The PDK used here is IHP SG13G2 with a modified .lib file: the timing, capacitance and power values were changed, while the .lef, .gds and wire RC files are unchanged. All results below are for the modified .lib, and differ from what the original PDK gives.

### config.mk
export PLATFORM = ihp-sg13g2
export DESIGN_NAME = mux_arbiter_flat
export DESIGN_NICKNAME = d
export VERILOG_FILES = /design/src/rtl/mux_arbiter_if.sv /design/src/rtl/mux_arbiter.sv /design/src/flat_wrapper.sv
export SDC_FILE = /design/constraint.sdc
export NUM_CORES = 1
export LEC_CHECK = 0
export BUFFER_PORTS_ARGS = -buffer_cell sg13g2_buf_1
export CAP_MARGIN = 20
export CORE_AREA = 18 18 81 84
export DETAILED_ROUTE_END_ITERATION = 12
export DIE_AREA = 0 0 99 102
export LIB_FILES = /design/modified/sg13g2_stdcell_typ_1p20V_25C.lib
export SLEW_MARGIN = 10
export SYNTH_ARGS = -nofsm -noshare
export SYNTH_HDL_FRONTEND = slang
export SYNTH_SLANG_ARGS = --single-unit
### constraint.sdc
create_clock -name clk -period 1.1 [get_ports clk]
set_input_delay 0.165 -clock clk [delete_from_list [all_inputs] [get_ports clk]]
set_output_delay 0.165 -clock clk [all_outputs]
set_load 0.01 [all_outputs]
### src/rtl/mux_arbiter_if.sv
// Request/grant bundle between requesting units and the arbiter.
// master = requester side, slave = arbiter side.
interface mux_arbiter_if #(
  parameter int NUM_REQ = 4,
  parameter int IDX_W   = 2
);
  logic [0:NUM_REQ-1] req;
  logic               rr_mode;
  logic [0:NUM_REQ-1] gnt;
  logic [IDX_W-1:0]   gnt_idx;
  logic               gnt_vld;
  logic               to_err;

  modport master (
    output req, rr_mode,
    input  gnt, gnt_idx, gnt_vld, to_err
  );

  modport slave (
    input  req, rr_mode,
    output gnt, gnt_idx, gnt_vld, to_err
  );
endinterface

### src/rtl/mux_arbiter.sv
// Registered fixed/round-robin arbiter driving a shared mux sel/enb.
// Define ARB_TIMEOUT_EN to bound grant length and mask offenders.
module mux_arbiter #(
  parameter int NUM_REQ        = 4,
  parameter int IDX_W          = 2,
  parameter int TIMEOUT_CYCLES = 64
) (
  input  logic          clk,
  input  logic          rst,
  mux_arbiter_if.slave  bus
);

  if (NUM_REQ < 2 || NUM_REQ > 8 ||
      IDX_W != $clog2(NUM_REQ) ||
      TIMEOUT_CYCLES < 2) begin : g_bad_cfg
    $error("mux_arbiter: bad parameters");
  end

  typedef enum logic {IDLE, GRANT} state_t;

  state_t             state_q, state_d;
  logic [0:NUM_REQ-1] gnt_q, gnt_d;
  logic [IDX_W-1:0]   idx_q, idx_d;
  logic [IDX_W-1:0]   last_q, last_d;
  logic [IDX_W-1:0]   win;
  logic               win_vld;
  logic [0:NUM_REQ-1] elig;
  logic               to_hit;
  logic               owner_req;

  assign owner_req = bus.req[idx_q];

`ifdef ARB_TIMEOUT_EN
  localparam int CNT_W = $clog2(TIMEOUT_CYCLES) + 1;

  logic [CNT_W-1:0]   cnt_q, cnt_d;
  logic [0:NUM_REQ-1] mask_q, mask_d;
  logic               to_err_q;

  assign elig   = bus.req & ~mask_q;
  assign to_hit = (state_q == GRANT) && owner_req &&
                  (cnt_q == CNT_W'(TIMEOUT_CYCLES - 1));

  // grant-length counter and per-requester timeout mask
  always_comb begin
    cnt_d  = (state_q == IDLE) ? '0 : cnt_q + 1'b1;
    mask_d = mask_q & bus.req;
    if (to_hit) mask_d[idx_q] = 1'b1;
  end

  // timeout bookkeeping registers
  always_ff @(posedge clk) begin
    if (rst) begin
      cnt_q    <= '0;
      mask_q   <= '0;
      to_err_q <= 1'b0;
    end else begin
      cnt_q    <= cnt_d;
      mask_q   <= mask_d;
      to_err_q <= to_hit;
    end
  end

  assign bus.to_err = to_err_q;
`else
  assign elig       = bus.req;
  assign to_hit     = 1'b0;
  assign bus.to_err = 1'b0;
`endif

  // winner pick: descending loops so the
  // highest-priority candidate is written last
  always_comb begin
    win     = '0;
    win_vld = 1'b0;
    if (!bus.rr_mode) begin
      for (int i = NUM_REQ - 1; i >= 0; i--) begin
        if (elig[i]) begin
          win     = IDX_W'(i);
          win_vld = 1'b1;
        end
      end
    end else begin
      for (int k = NUM_REQ; k >= 1; k--) begin
        if (elig[(int'(last_q) + k) % NUM_REQ]) begin
          win     = IDX_W'((int'(last_q) + k) % NUM_REQ);
          win_vld = 1'b1;
        end
      end
    end
  end

  // next-state logic
  always_comb begin
    state_d = state_q;
    unique case (state_q)
      IDLE:  if (win_vld) state_d = GRANT;
      GRANT: if (!owner_req || to_hit) state_d = IDLE;
      default: state_d = IDLE;
    endcase
  end

  // next values of the registered outputs
  always_comb begin
    gnt_d  = gnt_q;
    idx_d  = idx_q;
    last_d = last_q;
    unique case (state_q)
      IDLE: begin
        gnt_d = '0;
        if (win_vld) begin
          gnt_d[win] = 1'b1;
          idx_d      = win;
          last_d     = win;
        end
      end
      GRANT: begin
        if (!owner_req || to_hit) gnt_d = '0;
      end
      default: gnt_d = '0;
    endcase
  end

  // state and output registers
  always_ff @(posedge clk) begin
    if (rst) begin
      state_q <= IDLE;
      gnt_q   <= '0;
      idx_q   <= '0;
      last_q  <= IDX_W'(NUM_REQ - 1);
    end else begin
      state_q <= state_d;
      gnt_q   <= gnt_d;
      idx_q   <= idx_d;
      last_q  <= last_d;
    end
  end

  assign bus.gnt     = gnt_q;
  assign bus.gnt_idx = idx_q;
  assign bus.gnt_vld = |gnt_q;

endmodule

### src/flat_wrapper.sv
// flat-port wrapper written by rule: the top's interface ports become plain ports
module mux_arbiter_flat 
#(
  parameter int NUM_REQ        = 4,
  parameter int IDX_W          = 2,
  parameter int TIMEOUT_CYCLES = 64
)
  (clk, rst, bus_req, bus_rr_mode, bus_gnt, bus_gnt_idx, bus_gnt_vld, bus_to_err);
  mux_arbiter_if #(.NUM_REQ(NUM_REQ), .IDX_W(IDX_W)) bus_i ();
  input  logic clk;
  input  logic rst;
  input wire logic [$bits(bus_i.req)-1:0] bus_req;
  input wire logic [$bits(bus_i.rr_mode)-1:0] bus_rr_mode;
  output wire logic [$bits(bus_i.gnt)-1:0] bus_gnt;
  output wire logic [$bits(bus_i.gnt_idx)-1:0] bus_gnt_idx;
  output wire logic [$bits(bus_i.gnt_vld)-1:0] bus_gnt_vld;
  output wire logic [$bits(bus_i.to_err)-1:0] bus_to_err;
  assign bus_i.req = bus_req;
  assign bus_i.rr_mode = bus_rr_mode;
  assign bus_gnt = bus_i.gnt;
  assign bus_gnt_idx = bus_i.gnt_idx;
  assign bus_gnt_vld = bus_i.gnt_vld;
  assign bus_to_err = bus_i.to_err;
  mux_arbiter #(.NUM_REQ(NUM_REQ), .IDX_W(IDX_W), .TIMEOUT_CYCLES(TIMEOUT_CYCLES)) u_core (.clk(clk), .rst(rst), .bus(bus_i));
endmodule
### ihp-sg13g2_excerpts/config.mk
# Some lines of ihp-sg13g2/config.mk
# A value set with ?= is a default, which the design's own settings replace.
export DONT_USE_CELLS += \
sg13g2_lgcp_1 \
sg13g2_sighold \
sg13g2_slgcp_1 \
sg13g2_dfrbp_2
export MIN_ROUTING_LAYER    ?= Metal2
export MAX_ROUTING_LAYER    ?= Metal5
### ihp-sg13g2_excerpts/tech.lef
# Some lines of ihp-sg13g2/lef/sg13g2_tech.lef
LAYER Metal1
  TYPE ROUTING ;
  DIRECTION HORIZONTAL ;
  PITCH 0.42 ;
  WIDTH 0.16 ;
END Metal1
LAYER Metal2
  TYPE ROUTING ;
  DIRECTION VERTICAL ;
  PITCH 0.48 ;
  WIDTH 0.20 ;
END Metal2
LAYER Metal3
  TYPE ROUTING ;
  DIRECTION HORIZONTAL ;
  PITCH 0.42 ;
  WIDTH 0.20 ;
END Metal3
LAYER Metal4
  TYPE ROUTING ;
  DIRECTION VERTICAL ;
  PITCH 0.48 ;
  WIDTH 0.20 ;
END Metal4
LAYER Metal5
  TYPE ROUTING ;
  DIRECTION HORIZONTAL ;
  PITCH 0.42 ;
  WIDTH 0.20 ;
END Metal5
# Some lines of ihp-sg13g2/lef/sg13g2_stdcell.lef
SITE CoreSite
  CLASS CORE ;
  SIZE 0.48 BY 3.78 ;
END CoreSite
### ihp-sg13g2_excerpts/setRC.tcl
# Some lines of ihp-sg13g2/setRC.tcl
# kohm/um and pF/um, for estimates until the routed wires are extracted.
set_layer_rc -layer Metal2 -resistance 2.53519E-03 -capacitance 1.69121E-04
set_layer_rc -layer Metal3 -resistance 1.54329E-03 -capacitance 1.82832E-04
set_layer_rc -layer Metal4 -resistance 6.31424E-04 -capacitance 1.66454E-04
set_layer_rc -layer Metal5 -resistance 6.84051E-04 -capacitance 8.57431E-05
set_wire_rc -signal -resistance 2.07259E-03 -capacitance 1.73072E-04
set_wire_rc -clock -resistance 2.48603E-03 -capacitance 1.44812E-04
### ihp-sg13g2_excerpts/modified/cells.lib
/* modified .lib (not the original values) */
/* An excerpt, not the whole library; the values are the modified ones that the flow read. It holds,
   for a selection of cell families, the type with the most instances after synthesis of the first
   run. Some cells of the worst setup path after synthesis of the first run are included. Delay
   tables are given for some arcs of that path, cut to the rows and columns near its slews and
   loads. The other tables are samples, cut to their first index points. Everything else is left
   out. */
/* /design/modified/sg13g2_stdcell_typ_1p20V_25C.lib (modified) */
library (sg13g2_stdcell_typ_1p20V_25C) {
  delay_model : table_lookup;
  capacitive_load_unit (1,pf);
  leakage_power_unit : "1pW";
  time_unit : "1ns";
  voltage_unit : "1V";
  nom_voltage : 1.2;
  power_lut_template (POWER_7x7ds1) {
    variable_1 : input_transition_time;
    variable_2 : total_output_net_capacitance;
  }
  lu_table_template (TIMING_DELAY_7x7ds1) {
    variable_1 : input_net_transition;
    variable_2 : total_output_net_capacitance;
  }
  power_lut_template (passive_POWER_7x1ds1) {
    variable_1 : input_transition_time;
  }
  cell (sg13g2_a21oi_1) {
    area : 9.072;
    cell_leakage_power : 76.6996;
    pin (Y) {
      direction : "output";
      function : "!((A1*A2)+B1)";
      max_capacitance : 0.3;
    }
    pin (A1) {
      direction : "input";
      capacitance : 0.00325503;
      rise_capacitance : 0.00322479;
      fall_capacitance : 0.00328527;
    }
    pin (A2) {
      direction : "input";
      capacitance : 0.00329345;
      rise_capacitance : 0.00334349;
      fall_capacitance : 0.00324341;
    }
    pin (B1) {
      direction : "input";
      capacitance : 0.00310855;
      rise_capacitance : 0.0031847;
      fall_capacitance : 0.00303241;
    }
  }
  cell (sg13g2_a21oi_2) {
    area : 14.5152;
    pin (Y) {
      direction : "output";
      function : "!((A1*A2)+B1)";
      max_capacitance : 0.6;
      timing () {
        related_pin : "A2";
        timing_sense : negative_unate;
        timing_type : combinational;
        cell_rise (TIMING_DELAY_7x7ds1) {
          index_1 ("0.0186, 0.0966");
          index_2 ("0.001, 0.0468, 0.078");
          values ( \
            "0.0576248, 0.209867, 0.31194", \
            "0.0887599, 0.247307, 0.349524" \
          );
        }
      }
    }
    pin (A1) {
      direction : "input";
      capacitance : 0.00627808;
      rise_capacitance : 0.00621876;
      fall_capacitance : 0.0063374;
    }
    pin (A2) {
      direction : "input";
      capacitance : 0.0065667;
      rise_capacitance : 0.00666507;
      fall_capacitance : 0.00646834;
    }
    pin (B1) {
      direction : "input";
      capacitance : 0.00609132;
      rise_capacitance : 0.00624418;
      fall_capacitance : 0.00593844;
    }
  }
  cell (sg13g2_and2_1) {
    area : 9.072;
    cell_leakage_power : 114.216;
    pin (X) {
      direction : "output";
      function : "(A*B)";
      max_capacitance : 0.3;
      timing () {
        related_pin : "A";
        timing_sense : positive_unate;
        timing_type : combinational;
        cell_rise (TIMING_DELAY_7x7ds1) {
          index_1 ("0.0186, 0.0966, 0.174");
          index_2 ("0.001, 0.0234");
          values ( \
            "0.0497231, 0.101311", \
            "0.0738654, 0.126184", \
            "0.0897082, 0.142646" \
          );
        }
      }
    }
    pin (A) {
      direction : "input";
      capacitance : 0.00289852;
      rise_capacitance : 0.00290058;
      fall_capacitance : 0.00289644;
    }
    pin (B) {
      direction : "input";
      capacitance : 0.00289118;
      rise_capacitance : 0.00295203;
      fall_capacitance : 0.00283032;
    }
  }
  cell (sg13g2_buf_1) {
    area : 7.2576;
    cell_leakage_power : 90.4599;
    pin (X) {
      direction : "output";
      function : "A";
      max_capacitance : 0.3;
      timing () {
        related_pin : "A";
        timing_sense : positive_unate;
        timing_type : combinational;
        cell_rise (TIMING_DELAY_7x7ds1) {
          index_1 ("0.0186, 0.0966, 0.174");
          index_2 ("0.001, 0.0234, 0.039");
          values ( \
            "0.0492039, 0.114162, 0.157302", \
            "0.0821446, 0.147736, 0.190946", \
            "0.10275, 0.169071, 0.2122" \
          );
        }
      }
    }
    pin (A) {
      direction : "input";
      capacitance : 0.00285187;
      rise_capacitance : 0.00288884;
      fall_capacitance : 0.0028149;
    }
  }
  cell (sg13g2_dfrbpq_1) {
    area : 48.9888;
    cell_leakage_power : 275.679;
    pin (Q) {
      direction : "output";
      function : "IQ";
      max_capacitance : 0.3;
      timing () {
        related_pin : "CLK";
        timing_sense : non_unate;
        timing_type : rising_edge;
        cell_fall (TIMING_DELAY_7x7ds1) {
          index_1 ("0.0186, 0.0966");
          index_2 ("0.001, 0.0234");
          values ( \
            "0.171256, 0.232121", \
            "0.213002, 0.274007" \
          );
        }
      }
    }
    pin (CLK) {
      direction : "input";
      capacitance : 0.00279738;
      rise_capacitance : 0.00299904;
      fall_capacitance : 0.0025621;
      internal_power () {
        rise_power (passive_POWER_7x1ds1) {
          index_1 ("0.0186, 0.0966, 0.174");
          values ( \
            "0.0181168, 0.0174832, 0.0175265" \
          );
        }
      }
    }
    pin (D) {
      direction : "input";
      capacitance : 0.00143382;
      rise_capacitance : 0.00142363;
      fall_capacitance : 0.00144402;
    }
    pin (RESET_B) {
      direction : "input";
      capacitance : 0.00513753;
      rise_capacitance : 0.00514756;
      fall_capacitance : 0.00512916;
    }
    ff (IQ,IQN) {
      clear : "RESET_B'";
      clocked_on : "CLK";
      next_state : "D";
    }
  }
  cell (sg13g2_inv_1) {
    area : 5.4432;
    cell_leakage_power : 47.2524;
    pin (Y) {
      direction : "output";
      function : "!(A)";
      max_capacitance : 0.3;
      timing () {
        related_pin : "A";
        timing_sense : negative_unate;
        timing_type : combinational;
        cell_rise (TIMING_DELAY_7x7ds1) {
          index_1 ("0.0186, 0.0966, 0.174");
          index_2 ("0.001, 0.0234, 0.039");
          values ( \
            "0.0195365, 0.0806521, 0.12173", \
            "0.0378417, 0.12101, 0.163725", \
            "0.0469863, 0.152978, 0.200675" \
          );
        }
      }
    }
    pin (A) {
      direction : "input";
      capacitance : 0.00295347;
      rise_capacitance : 0.00300678;
      fall_capacitance : 0.00290018;
    }
  }
  cell (sg13g2_mux4_1) {
    area : 38.1024;
    cell_leakage_power : 274.335;
    pin (X) {
      direction : "output";
      function : "(A0*(!S0*!S1))+(A1*(S0*!S1))+(A2*(!S0*S1))+(A3*(S0*S1))";
      max_capacitance : 0.3;
      timing () {
        related_pin : "A0";
        timing_sense : positive_unate;
        timing_type : combinational;
        cell_rise (TIMING_DELAY_7x7ds1) {
          index_1 ("0.0186, 0.0966, 0.174");
          index_2 ("0.001, 0.0234, 0.039");
          values ( \
            "0.122369, 0.193286, 0.233306", \
            "0.151697, 0.222734, 0.26277", \
            "0.176223, 0.248104, 0.288158" \
          );
        }
      }
    }
    pin (A0) {
      direction : "input";
      capacitance : 0.00292152;
      rise_capacitance : 0.00296717;
      fall_capacitance : 0.00287587;
    }
    pin (A1) {
      direction : "input";
      capacitance : 0.00289773;
      rise_capacitance : 0.00294058;
      fall_capacitance : 0.00285489;
    }
    pin (A2) {
      direction : "input";
      capacitance : 0.0029201;
      rise_capacitance : 0.00296394;
      fall_capacitance : 0.00287627;
    }
    pin (A3) {
      direction : "input";
      capacitance : 0.00298495;
      rise_capacitance : 0.00302756;
      fall_capacitance : 0.00294233;
    }
    pin (S0) {
      direction : "input";
      capacitance : 0.00866122;
      rise_capacitance : 0.0103222;
      fall_capacitance : 0.00700025;
    }
    pin (S1) {
      direction : "input";
      capacitance : 0.00526895;
      rise_capacitance : 0.00532697;
      fall_capacitance : 0.00521094;
    }
  }
  cell (sg13g2_nand2_1) {
    area : 7.2576;
    cell_leakage_power : 51.9972;
    pin (Y) {
      direction : "output";
      function : "!(A*B)";
      max_capacitance : 0.3;
      internal_power () {
        related_pin : "B";
        rise_power (POWER_7x7ds1) {
          index_1 ("0.0186, 0.0966");
          index_2 ("0.001, 0.0234, 0.039");
          values ( \
            "0.00270459, 0.00290915, 0.00287493", \
            "0.00249308, 0.00272041, 0.00272762" \
          );
        }
      }
    }
    pin (A) {
      direction : "input";
      capacitance : 0.00268391;
      rise_capacitance : 0.00272271;
      fall_capacitance : 0.00264512;
    }
    pin (B) {
      direction : "input";
      capacitance : 0.00276965;
      rise_capacitance : 0.00287931;
      fall_capacitance : 0.00265999;
    }
  }
  cell (sg13g2_nand2b_1) {
    area : 9.072;
    pin (Y) {
      direction : "output";
      function : "!(!A_N*B)";
      max_capacitance : 0.3;
      timing () {
        related_pin : "A_N";
        timing_sense : positive_unate;
        timing_type : combinational;
        cell_fall (TIMING_DELAY_7x7ds1) {
          index_1 ("0.174, 0.3294");
          index_2 ("0.001, 0.0234, 0.039");
          values ( \
            "0.129769, 0.239296, 0.311881", \
            "0.161196, 0.271958, 0.344822" \
          );
        }
      }
    }
    pin (A_N) {
      direction : "input";
      capacitance : 0.00208523;
      rise_capacitance : 0.00211305;
      fall_capacitance : 0.0020574;
    }
    pin (B) {
      direction : "input";
      capacitance : 0.00281359;
      rise_capacitance : 0.00292365;
      fall_capacitance : 0.00270355;
    }
  }
  cell (sg13g2_nand2b_2) {
    area : 14.5152;
    pin (Y) {
      direction : "output";
      function : "!(!A_N*B)";
      max_capacitance : 0.6;
      timing () {
        related_pin : "A_N";
        timing_sense : positive_unate;
        timing_type : combinational;
        cell_fall (TIMING_DELAY_7x7ds1) {
          index_1 ("0.0186, 0.0966");
          index_2 ("0.001, 0.0468");
          values ( \
            "0.0951614, 0.212703", \
            "0.138297, 0.256093" \
          );
        }
      }
    }
    pin (A_N) {
      direction : "input";
      capacitance : 0.0020457;
      rise_capacitance : 0.00207584;
      fall_capacitance : 0.00201557;
    }
    pin (B) {
      direction : "input";
      capacitance : 0.00522256;
      rise_capacitance : 0.00530879;
      fall_capacitance : 0.00513633;
    }
  }
  cell (sg13g2_nor2_1) {
    area : 7.2576;
    cell_leakage_power : 56.388;
    pin (Y) {
      direction : "output";
      function : "!(A+B)";
      max_capacitance : 0.3;
      timing () {
        related_pin : "A";
        timing_sense : negative_unate;
        timing_type : combinational;
        cell_rise (TIMING_DELAY_7x7ds1) {
          index_1 ("0.0186, 0.0966, 0.174");
          index_2 ("0.001, 0.0234, 0.039");
          values ( \
            "0.0364947, 0.150438, 0.228546", \
            "0.0570812, 0.177515, 0.255885", \
            "0.0682672, 0.201141, 0.280511" \
          );
        }
      }
      internal_power () {
        related_pin : "B";
        rise_power (POWER_7x7ds1) {
          index_1 ("0.0186, 0.0966");
          index_2 ("0.001, 0.0234, 0.039");
          values ( \
            "0.00304878, 0.00361903, 0.00362245", \
            "0.00293493, 0.00327331, 0.00332179" \
          );
        }
      }
    }
    pin (A) {
      direction : "input";
      capacitance : 0.00252376;
      rise_capacitance : 0.00250011;
      fall_capacitance : 0.00254742;
    }
    pin (B) {
      direction : "input";
      capacitance : 0.00242282;
      rise_capacitance : 0.002484;
      fall_capacitance : 0.00236163;
    }
  }
  cell (sg13g2_o21ai_1) {
    area : 9.072;
    cell_leakage_power : 116.509;
    pin (Y) {
      direction : "output";
      function : "!((A1+A2)*B1)";
      max_capacitance : 0.3;
      timing () {
        related_pin : "A1";
        timing_sense : negative_unate;
        timing_type : combinational;
        cell_rise (TIMING_DELAY_7x7ds1) {
          index_1 ("0.0186, 0.0966, 0.174");
          index_2 ("0.001, 0.0234, 0.039");
          values ( \
            "0.0521364, 0.174429, 0.258168", \
            "0.0743717, 0.199705, 0.283664", \
            "0.0888295, 0.221337, 0.305603" \
          );
        }
      }
    }
    pin (A1) {
      direction : "input";
      capacitance : 0.00286582;
      rise_capacitance : 0.00294455;
      fall_capacitance : 0.00278708;
    }
    pin (A2) {
      direction : "input";
      capacitance : 0.00283951;
      rise_capacitance : 0.00299841;
      fall_capacitance : 0.00268061;
    }
    pin (B1) {
      direction : "input";
      capacitance : 0.00272819;
      rise_capacitance : 0.00280468;
      fall_capacitance : 0.00265169;
    }
  }
  cell (sg13g2_or2_1) {
    area : 9.072;
    cell_leakage_power : 80.4265;
    pin (X) {
      direction : "output";
      function : "(A+B)";
      max_capacitance : 0.3;
      timing () {
        related_pin : "A";
        timing_sense : positive_unate;
        timing_type : combinational;
        cell_rise (TIMING_DELAY_7x7ds1) {
          index_1 ("0.0186, 0.0966");
          index_2 ("0.001, 0.0234, 0.039");
          values ( \
            "0.047348, 0.102766, 0.13925", \
            "0.0785655, 0.134424, 0.170952" \
          );
        }
      }
    }
    pin (A) {
      direction : "input";
      capacitance : 0.00224656;
      rise_capacitance : 0.00223796;
      fall_capacitance : 0.00225515;
    }
    pin (B) {
      direction : "input";
      capacitance : 0.00209038;
      rise_capacitance : 0.00213755;
      fall_capacitance : 0.0020432;
    }
  }
  cell (sg13g2_tiehi) {
    area : 7.2576;
    cell_leakage_power : 31.9364;
    pin (L_HI) {
      direction : "output";
      function : "1";
    }
  }
}
(results with the modified .lib)
==> Cells and area after synthesis of the first run, for the excerpt's cell types <==
{ "synth_cells_by_type": {"columns": ["cell", "n", "area_um2"], "rows": [
  ["dfrbpq_1", 9, 440.9],
  ["nor2_1", 8, 58.1],
  ["nand2_1", 7, 50.8],
  ["a21oi_1", 4, 36.3],
  ["and2_1", 4, 36.3],
  ["o21ai_1", 4, 36.3],
  ["or2_1", 3, 27.2],
  ["inv_1", 3, 16.3],
  ["a21oi_2", 2, 29.0],
  ["nand2b_1", 2, 18.1],
  ["mux4_1", 1, 38.1],
  ["nand2b_2", 1, 14.5],
  ["buf_1", 1, 7.3],
  ["tiehi", 1, 7.3],
  ["other types (10)", 16, 165.0],
  ["total", 66, 981.5]
]} }

==> Slew, load and delay along the worst setup path after synthesis of the first run <==
OpenSTA, ideal clock, no wires.
{ "synth_path_start": {"kind": "reg2reg", "launch_clk_at_ns": 0.0000} }
{ "synth_arcs": {"columns": ["cell", "arc", "edges", "input_transition_ns", "output_load_pF", "cell_delay_ns"], "rows": [
  ["dfrbpq_1", "CLK -> Q", "rise -> fall", 0.0000, 0.0098, 0.1851],
  ["nand2b_2", "A_N -> Y", "fall -> fall", 0.0440, 0.0064, 0.1230],
  ["a22oi_1", "A1 -> Y", "fall -> rise", 0.0403, 0.0087, 0.1217],
  ["nand4_1", "D -> Y", "rise -> fall", 0.1265, 0.0107, 0.2201],
  ["nand2b_1", "A_N -> Y", "fall -> fall", 0.1754, 0.0065, 0.1568],
  ["a21oi_2", "A2 -> Y", "fall -> rise", 0.0711, 0.0014, 0.0800]
]} }
{ "synth_path_end": {"arrival_ns": 0.8867, "t_required_ns": 0.9638, "path_slack_ns": 0.0772} }

(results with the modified .lib)
==> results of run 1 <==
[cell usage in the layout (no fill, tap or decap)]
cell       n
buf_1     16
tiehi      9
nor2_1     8
nand2_1    7
dfrbpq_1   7
buf_2      5
inv_1      4
o21ai_1    4
and2_1     4
a21oi_1    4
or2_1      3
nor2b_1    3
nand3_1    3
nor3_1     2
nand2b_1   2
a22oi_1    2
a21oi_2    2
dfrbpq_2   2
or4_1      1
nand2b_2   1
a21o_1     1
mux4_1     1
nand4_1    1
and3_1     1
or3_1      1
tielo      1
[power groups by stage]
stage,logic [mW],clock network (mW),registers (mW)
floorplan,0.0914,0,0.798
global placement,0.143,0,0.799
detailed placement,0.142,0,0.800
CTS,0.148,0.161,0.788
global route,0.168,0.180,0.793
finish,0.152,0.157,0.792
[cells in the mapped netlist]
| cell type | number |
|---|---|
| a21o_1 | 1 |
| a21oi_1 | 4 |
| a21oi_2 | 2 |
| a22oi_1 | 2 |
| and2_1 | 4 |
| and3_1 | 1 |
| buf_1 | 1 |
| dfrbpq_1 | 9 |
| inv_1 | 3 |
| mux4_1 | 1 |
| nand2_1 | 7 |
| nand2b_1 | 2 |
| nand2b_2 | 1 |
| nand3_1 | 3 |
| nand4_1 | 1 |
| nor2_1 | 8 |
| nor2b_1 | 3 |
| nor3_1 | 2 |
| o21ai_1 | 4 |
| or2_1 | 3 |
| or3_1 | 1 |
| or4_1 | 1 |
| tiehi | 1 |
| tielo | 1 |
[logic make-up after synthesis]
| kind of cell | Yosys count | synth area share |
|---|---|---|
| AO/OA/AOI/OAI | 13 | 0.139 |
| buffers and inverters | 4 | 0.0240 |
| flip-flops | 9 | 0.449 |
| multiplexers | 1 | 0.0388 |
| other | 2 | 0.0148 |
| AND/OR/NAND/NOR | 37 | 0.335 |
[repair_timing]
item	4_1_cts	5_1_grt
pin swaps	2	10
setup buffers	1	1
setup endpoints to repair	1	8
resized for setup	0	3
cloned	0	0
[registers in the layout, indices dropped and copies added (netlist names)]
| name | count |
|---|---|
| u_core.bus.gnt | 4 |
| u_core.bus.gnt_idx | 2 |
| u_core.last_q | 2 |
| u_core.state_q | 1 |
[final cells by class]
class	count	area (um2)	share of cell area
inverters	3	16.3	0.0136
clock inverters	1	5.44	0.00452
clock buffers	3	27.2	0.0226
tie cells	10	72.6	0.0603
flip-flops and latches	9	445	0.370
multi-input cells	51	503	0.418
repair buffers	18	134	0.112
[routing by layer]
metal	global-route usage	vias to the layer above	share of wire	wire length, um
Metal1	-	279	-	-
Metal2	0.0804	242	0.54	1010
Metal3	0.0405	9	0.44	834
Metal4	0	0	0.016	31
Metal5	0	-	0	0
[path summary, 6_finish.rpt]
path,start,to,slack [ns],cells after the start
setup / recovery,u_core.last_q[0]$_SDFFE_PP1P_,u_core.bus.gnt[2]$_SDFFE_PP0P_,0.07,6
hold / removal,rst,u_core.state_q$_SDFF_PP0_,0.22,2
setup reg to reg,u_core.last_q[0]$_SDFFE_PP1P_,u_core.bus.gnt[2]$_SDFFE_PP0P_,0.07,6
hold reg to reg,u_core.bus.gnt[0]$_SDFFE_PP0P_,u_core.bus.gnt[0]$_SDFFE_PP0P_,0.36,2
[per-stage QoR]
step                utilization  hold slack, ns
global placement          0.286           0.340
global route              0.300           0.226
detailed placement        0.286           0.351
CTS                       0.297           0.219
finish                    0.300           0.216
floorplan                     -           0.221
[worst reg2reg max path, stage by stage (launching register included)]
cell and delay (ns):
dfrbpq_2 0.23, nand2b_2 0.13, a22oi_1 0.13, nand4_1 0.16, buf_2 0.12, o21ai_1 0.07
and2_1 0.06
==> impl_metrics.toml, run 1 <==
[cts]
path_clk_slew_ns = 0.06
insertion_delay_ns = 0.17
numCtsBuffers = 3
tritoncts = "done"
cts_sinks = 9
htree_levels = 1
cts_hold_buf = 0
cts_buffer_depth = 2
root_buffer = "buf_2"

[floorplanning]
die_h_um = 102
num_rows = 17
initial_utilization = 0.245
io_pins = 15
die_w_um = 99
tap_cells = 0
core_um2 = 4010
fp.dieArea_um2 = 10100

[power]
power.internal_mw = 0.937
power.leakage_nw = 99.1
p_seq_frac = 0.719
irDropWorstVdd_uv = 2700
p_clk_frac = 0.143
p_per_area_nw_per_um2 = 915
p_total_mw = 1.10
netSwitchingFraction = 0.149
combPwrFrac = 0.138
power.switching_mw = 0.164

[grt]
grt_pass1_vias = 544
grt_use_total = 0.0292
grt_max_degree = 8
antenna_found_initial = 0
grt_pass1_wl_mm = 3.25
grt-ovfl-total = 0

[finish]
areaGrowthSynthToFinish_pct = 22.6
n_antenna_cell = 0
finish.instance_area_um2 = 1200
final-instance-count-excl-fill = 95
final_layout_size_suffix_gt1_frac = 0.105
fillers = 284
nets = 103

[timing]
relSlewSlack = 0.944
finalMaxSlewViolations = 0
rsz0062_at_grt = "true"
tns_ns = 0
finalHoldViolCount = 0
clock.fmax_ghz = 0.974
clock_skew_ns = 0.00748
drv_fanout = 0
min_period_over_period = 0.933
layout_setup_ws_ns = 0.0737
period_needed_ns = 1.03
worst_slew_pin_slew_ns = 0.141
final-setup-viol-count = 0

[logic_synthesis]
synth_top_area_share = 0.449
synth_area_leaders = "dfrbpq_1, nor2_1, nand2_1"
avgSynthCellArea_um2 = 14.9
ys_seq_elements = 9
synth_top_cell_by_area = "dfrbpq_1"
synthCells = 66
syn_area_um2 = 982
synth_warnings = 1
yosysSeqAreaShare = 0.449
synth_cell_types = 24

[detailed_routing]
drtIter0Drc = 39
viasPerCell = 5.58
routed_wl_mm = 1.88
first_pass_iters = 4
wl_per_cell_um = 19.8
ant_nets = 0
vias = 530
drc = 0

[worst_setup_path]
critical_path_class = "flop to flop"
cp_max_fo = 4
required_ns = 1.14
max_stage_delay_ns = 0.23
crit_path_end_kind = "flop"
crit_family = "simple AND/OR/NAND/NOR gates"
cp-start-kind = "flop"
crit_path_cell_trace = "nand2b_2, a22oi_1, nand4_1, buf_2, o21ai_1, and2_1"
slowest_stage = "dfrbpq_2"
critPathArrivalTime_ns = 1.06
critPathBufInv = 1

[placed_design]
placed_area_um2 = 1150
place_hpwl_mm = 1.51
pre_cts_slack_ns = 0.0120
portBuffers = 13
gp_congestion = 0.451
dp.cells = 89

[hold_path]
hold_path_class = "input pin to flop"

[run_status]
status = "finished clean"

[job]
maxCapViolCount = 0
No activity file was read; power rests on OpenSTA's default activity.
==> inputs of run 2 (changes only) <==
--- a/config.mk
+++ b/config.mk
@@ -8,8 +8,12 @@
 export BUFFER_PORTS_ARGS = -buffer_cell sg13g2_buf_1
 export CAP_MARGIN = 20
+export CELL_PAD_IN_SITES_DETAIL_PLACEMENT = 0
+export CELL_PAD_IN_SITES_GLOBAL_PLACEMENT = 1
 export CORE_AREA = 18 18 81 84
+export CTS_CLUSTER_SIZE = 4
 export DETAILED_ROUTE_END_ITERATION = 12
 export DIE_AREA = 0 0 99 102
 export LIB_FILES = /design/modified/sg13g2_stdcell_typ_1p20V_25C.lib
+export PLACE_DENSITY_LB_ADDON = 0.1
 export SLEW_MARGIN = 10
 export SYNTH_ARGS = -nofsm -noshare
==> constraint.sdc (replaced) <==
create_clock -name clk -period 1.1 [get_ports clk]
set_input_delay 0.165 -clock clk [delete_from_list [all_inputs] [get_ports clk]]
set_output_delay 0.165 -clock clk [all_outputs]
set_load 0.1 [all_outputs]
(results with the modified .lib)
==> run 2 against run 1 <==
Net effect:
- clock power hardly changed
- first-iteration DRC count decreased by 36%
- register-to-register slack got worse by 0.05 ns
- clock skew shrank 0.0052 ns
- non-clock buffer count rose by 8
- power rose by 9.2%
- design area up 5.6%
- global-route usage decreased by 0.094 points
- highest routed layer unchanged
==> impl_metrics.toml, run 2 (same netlist as run 1, synthesis figures left out) <==
[run_status]
status = "finished clean"

[finish]
largest_reg_flops = 4
final-instance-count-excl-fill = 103
finish.instance_area_um2 = 1270
n_antenna_cell = 0
final_layout_size_suffix_gt1_frac = 0.146
nets = 111
fillers = 284
seqCellArea_um2 = 446
areaGrowthSynthToFinish_pct = 29.4
mostFrequentLayoutCell = "buf_1"
multiInputGateArea_um2 = 503
layout_common_cells = "buf_1, buf_2, tiehi"

[detailed_routing]
viasPerCell = 5.05
drtIter0Drc = 25
drc = 0
wl_per_cell_um = 19.4
ant_nets = 0
routed_wl_mm = 2.00
vias = 520
first_pass_iters = 4

[timing]
min_period_over_period = 0.977
final-setup-viol-count = 0
finalMaxSlewViolations = 0
relSlewSlack = 0.834
period_needed_ns = 1.07
drv_fanout = 0
whs_ns = 0.229
worst_slew_pin_slew_ns = 0.417
rsz0062_at_grt = "true"
clock.fmax_ghz = 0.931
clock_skew_ns = 0.00231
finalHoldViolCount = 0
layout_setup_ws_ns = 0.0254

[floorplanning]
die_w_um = 99
die_h_um = 102
initial_utilization = 0.245
io_pins = 15
fp.dieArea_um2 = 10100
core_um2 = 4010
tap_cells = 0
num_rows = 17

[power]
power.leakage_nw = 96.5
p_total_mw = 1.20
irDropWorstVdd_uv = 8030
p_per_area_nw_per_um2 = 946

[hold_path]
hold_depth = 2
hold_path_class = "input pin to flop"
worstHoldStart = "rst"
min_to = "u_core.state_q$_SDFF_PP0_"

[worst_setup_path]
r2r_cells = 6
max_stage_delay_ns = 0.23
r2r-start = "u_core.last_q[0]$_SDFFE_PP1P_"
crit_path_cell_trace = "nand2b_2, a22oi_1, nand4_1, buf_1, buf_1, a21oi_1"
crit_start = "u_core.last_q[0]$_SDFFE_PP1P_"
cp_common_cell = "buf_1"
required_ns = 1.12
cp_max_fo = 4
crit_family = "simple AND/OR/NAND/NOR gates"
critical_path_class = "flop to flop"
cp-start-kind = "flop"
critPathBufInv = 2
timing.rr.end = "u_core.bus.gnt_idx[1]$_SDFFE_PP0P_"
critPathArrivalTime_ns = 1.09
rrSetupSlack_ns = 0.03
crit_path_end_kind = "flop"
slowest_stage = "dfrbpq_2"

[grt]
antenna_found_initial = 0
grt_use_total = 0.0283
grt_pass1_wl_mm = 3.12
grt_pass1_vias = 529
grt-ovfl-total = 0
grt_max_degree = 8

[placed_design]
dp.cells = 88
placed_area_um2 = 1150
portBuffers = 13
pre_cts_slack_ns = -0.0311
place_hpwl_mm = 1.59
gp_congestion = 0.451

[cts]
cts_sinks = 9
numCtsBuffers = 3
cts_hold_buf = 0
path_clk_slew_ns = 0.06
htree_levels = 1
tritoncts = "done"
cts_buffer_depth = 2
root_buffer = "buf_2"
insertion_delay_ns = 0.16

[job]
maxCapViolCount = 0
## run 2: how the worst max path moves through the flow
stage / end / cells after the start / slack, ns
after floorplan: bus_gnt_vld / 1 / 0.02
after global placement: u_core.bus.gnt[3]$_SDFFE_PP0P_ / 6 / -0.02
after detailed placement: u_core.bus.gnt[3]$_SDFFE_PP0P_ / 6 / -0.03
after CTS: u_core.bus.gnt[3]$_SDFFE_PP0P_ / 5 / 0.0008
after global routing: u_core.bus.gnt_idx[1]$_SDFFE_PP0P_ / 6 / -0.05
final: u_core.bus.gnt_idx[1]$_SDFFE_PP0P_ / 6 / 0.03
## run 2: where the power goes
group | switching, mW | total (mW) | internal (mW)
Sequential | 0.0173 | 0.794 | 0.777
Combinational | 0.156 | 0.252 | 0.0963
Clock | 0.0751 | 0.155 | 0.0798
Total | 0.248 | 1.20 | 0.953
## run 2: metal layers
layer   global-route usage  up-vias  wire, um
Metal1                   -      295         -
Metal2              0.0705      221      1140
Metal3              0.0450        4       832
Metal4                   0        0        26
Metal5                   0        -         0
## run 2: what timing repair did
action / 4_1_cts / 5_1_grt
setup buffers: 1 / 10
resized for setup: 1 / 1
endpoints found under the setup margin: 1 / 4
pin swaps: 2 / 6
endpoints found under the hold margin: 0 / 0
## run 2: per-stage QoR
step                      TNS (ns)  utilization
after global routing        -0.186        0.317
after global placement     -0.0328        0.288
after detailed placement   -0.0338        0.288
after floorplan                  0            -
after CTS                        0        0.298
final                            0        0.317
## run 2: cell type report
cell class	instances	share of cell area
Multi-Input combinational cell	51	0.396
Tie cell	10	0.0571
Clock buffer	3	0.0214
Clock inverter	1	0.00429
Inverter	3	0.0129
Timing Repair Buffer	26	0.157
Sequential cell	9	0.351
## run 2: worst reg2reg max path, delay by kind of cell (launching register included)
family	cells	stage delay [ns]
flops	1	0.23
compound gates	2	0.23
simple gates	2	0.30
buf+inv	2	0.20
==> inputs of run 3 (changes only) <==
CORE_AREA = 22 22 85 88   (was 18 18 81 84)
DIE_AREA = 0 0 107 110   (was 0 0 99 102)
(results with the modified .lib)
==> run 3 against run 2 <==
Net effect:
- core utilization fell by 1.6 points
- via count decreased by 9.4%
- design area fell by 4.4%
- clock skew up 0.0015 ns
- global-route usage is 0.27 points lower
- power fell by 1.2%
- register-to-register slack gained 0.06 ns
- highest routed layer unchanged
- clock power hardly changed
- clock-buffer cell count stayed put
- sequential cell count unchanged
- routed wire length shrank 1.3%
==> impl_metrics.toml, run 3 (same netlist as run 1, synthesis figures left out) <==
[worst_setup_path]
critPathArrivalTime_ns = 1.03
slowest_stage = "dfrbpq_2"
crit_path_end_kind = "flop"
crit_path_cell_trace = "nand2b_2, a21o_1, o21ai_1, nand3_1, a21oi_1"
critical_path_class = "flop to flop"
cp-start-kind = "flop"
cp_max_fo = 5
max_stage_delay_ns = 0.22
required_ns = 1.12

[cts]
insertion_delay_ns = 0.16
numCtsBuffers = 3
path_clk_slew_ns = 0.06
root_buffer = "buf_2"
cts_sinks = 9
htree_levels = 1
cts_buffer_depth = 2
cts_hold_buf = 0
tritoncts = "done"

[detailed_routing]
ant_nets = 0
drc = 0
vias = 471
routed_wl_mm = 1.97
first_pass_iters = 2
viasPerCell = 4.96
drtIter0Drc = 27
wl_per_cell_um = 20.8

[power]
p_total_mw = 1.19
power.leakage_nw = 99.1
p_per_area_nw_per_um2 = 978
irDropWorstVdd_uv = 4740

[timing]
period_needed_ns = 1.02
clock.fmax_ghz = 0.985
whs_ns = 0.245
drv_fanout = 0
relSlewSlack = 0.913
finalHoldViolCount = 0
worst_slew_pin_slew_ns = 0.219
finalMaxSlewViolations = 0
min_period_over_period = 0.923
final-setup-viol-count = 0
clock_skew_ns = 0.00382
rsz0062_at_grt = "true"

[finish]
largest_reg_flops = 4
nets = 103
layout_common_cells = "buf_1, buf_2, tiehi"
final-instance-count-excl-fill = 95
mostFrequentLayoutCell = "buf_1"
finish.instance_area_um2 = 1210
areaGrowthSynthToFinish_pct = 23.7
n_antenna_cell = 0
final_layout_size_suffix_gt1_frac = 0.168

[grt]
grt_pass1_vias = 496
grt_pass1_wl_mm = 3.15
grt_max_degree = 8
grt_use_total = 0.0256
grt-ovfl-total = 0
antenna_found_initial = 0

[floorplanning]
fp.dieArea_um2 = 11800
io_pins = 15
core_um2 = 4040
die_w_um = 107
die_h_um = 110
tap_cells = 0
num_rows = 17
initial_utilization = 0.243

[placed_design]
portBuffers = 13
gp_congestion = 0.466
dp.cells = 90
place_hpwl_mm = 1.64
placed_area_um2 = 1170

[job]
maxCapViolCount = 0

[hold_path]
hold_path_class = "input pin to flop"

[run_status]
status = "finished clean"
## run 3: cell count changes in the layout (fill, tap and decap cells not counted)
cell / previous run / this run
buf_1: 20 / 11
buf_2: 9 / 10
## run 3: final cells by class
cell class	count	area (um2)
multi-input combinational	51	503
fill	291	2830
sequential	9	446
clock inverter	1	5.44
clock buffer	3	27.2
tie	10	72.6
timing repair buffer	18	143
inverter	3	16.3
## run 3: repair_timing
item / 4_1_cts / 5_1_grt
setup buffers: 0 / 1
setup endpoints to repair: 0 / 3
endpoints found under the hold margin: 0 / 0
gates resized for setup: 0 / 2
## run 3: path summary, 6_finish.rpt
check                                 start                             end  slack, ns  cells after the start
max           u_core.last_q[0]$_SDFFE_PP1P_  u_core.bus.gnt[1]$_SDFFE_PP0P_       0.08                      5
min                                     rst  u_core.bus.gnt[3]$_SDFFE_PP0P_       0.24                      2
max reg2reg   u_core.last_q[0]$_SDFFE_PP1P_  u_core.bus.gnt[1]$_SDFFE_PP0P_       0.08                      5
min reg2reg  u_core.bus.gnt[0]$_SDFFE_PP0P_  u_core.bus.gnt[0]$_SDFFE_PP0P_       0.36                      2
## run 3: power breakdown
group | total, mW | internal [mW] | switching (mW)
logic | 0.238 | 0.0865 | 0.152
clock network | 0.157 | 0.0799 | 0.0769
registers | 0.792 | 0.776 | 0.0160
## run 3: critical path, delay by kind of cell (launching register included)
family | cells | cell delay [ns]
compound gates | 3 | 0.38
simple gates | 2 | 0.27
flops | 1 | 0.22
## run 3: per-stage QoR
| stage | TNS (ns) | worst slack [ns] | util |
|---|---|---|---|
| after floorplan | 0 | 0.0239 | - |
| after global placement | 0 | 0.0146 | 0.290 |
| after detailed placement | 0 | 0.0363 | 0.290 |
| after CTS | 0 | 0.0528 | 0.298 |
| after global routing | -0.00357 | -0.00357 | 0.300 |
| final | 0 | 0.0846 | 0.300 |
## run 3: per-layer routing
layer,global-route usage,vias up,wire (um)
Metal4,0,0,9
Metal2,0.0670,191,1200
Metal1,-,278,-
Metal3,0.0385,2,767
Metal5,0,-,0
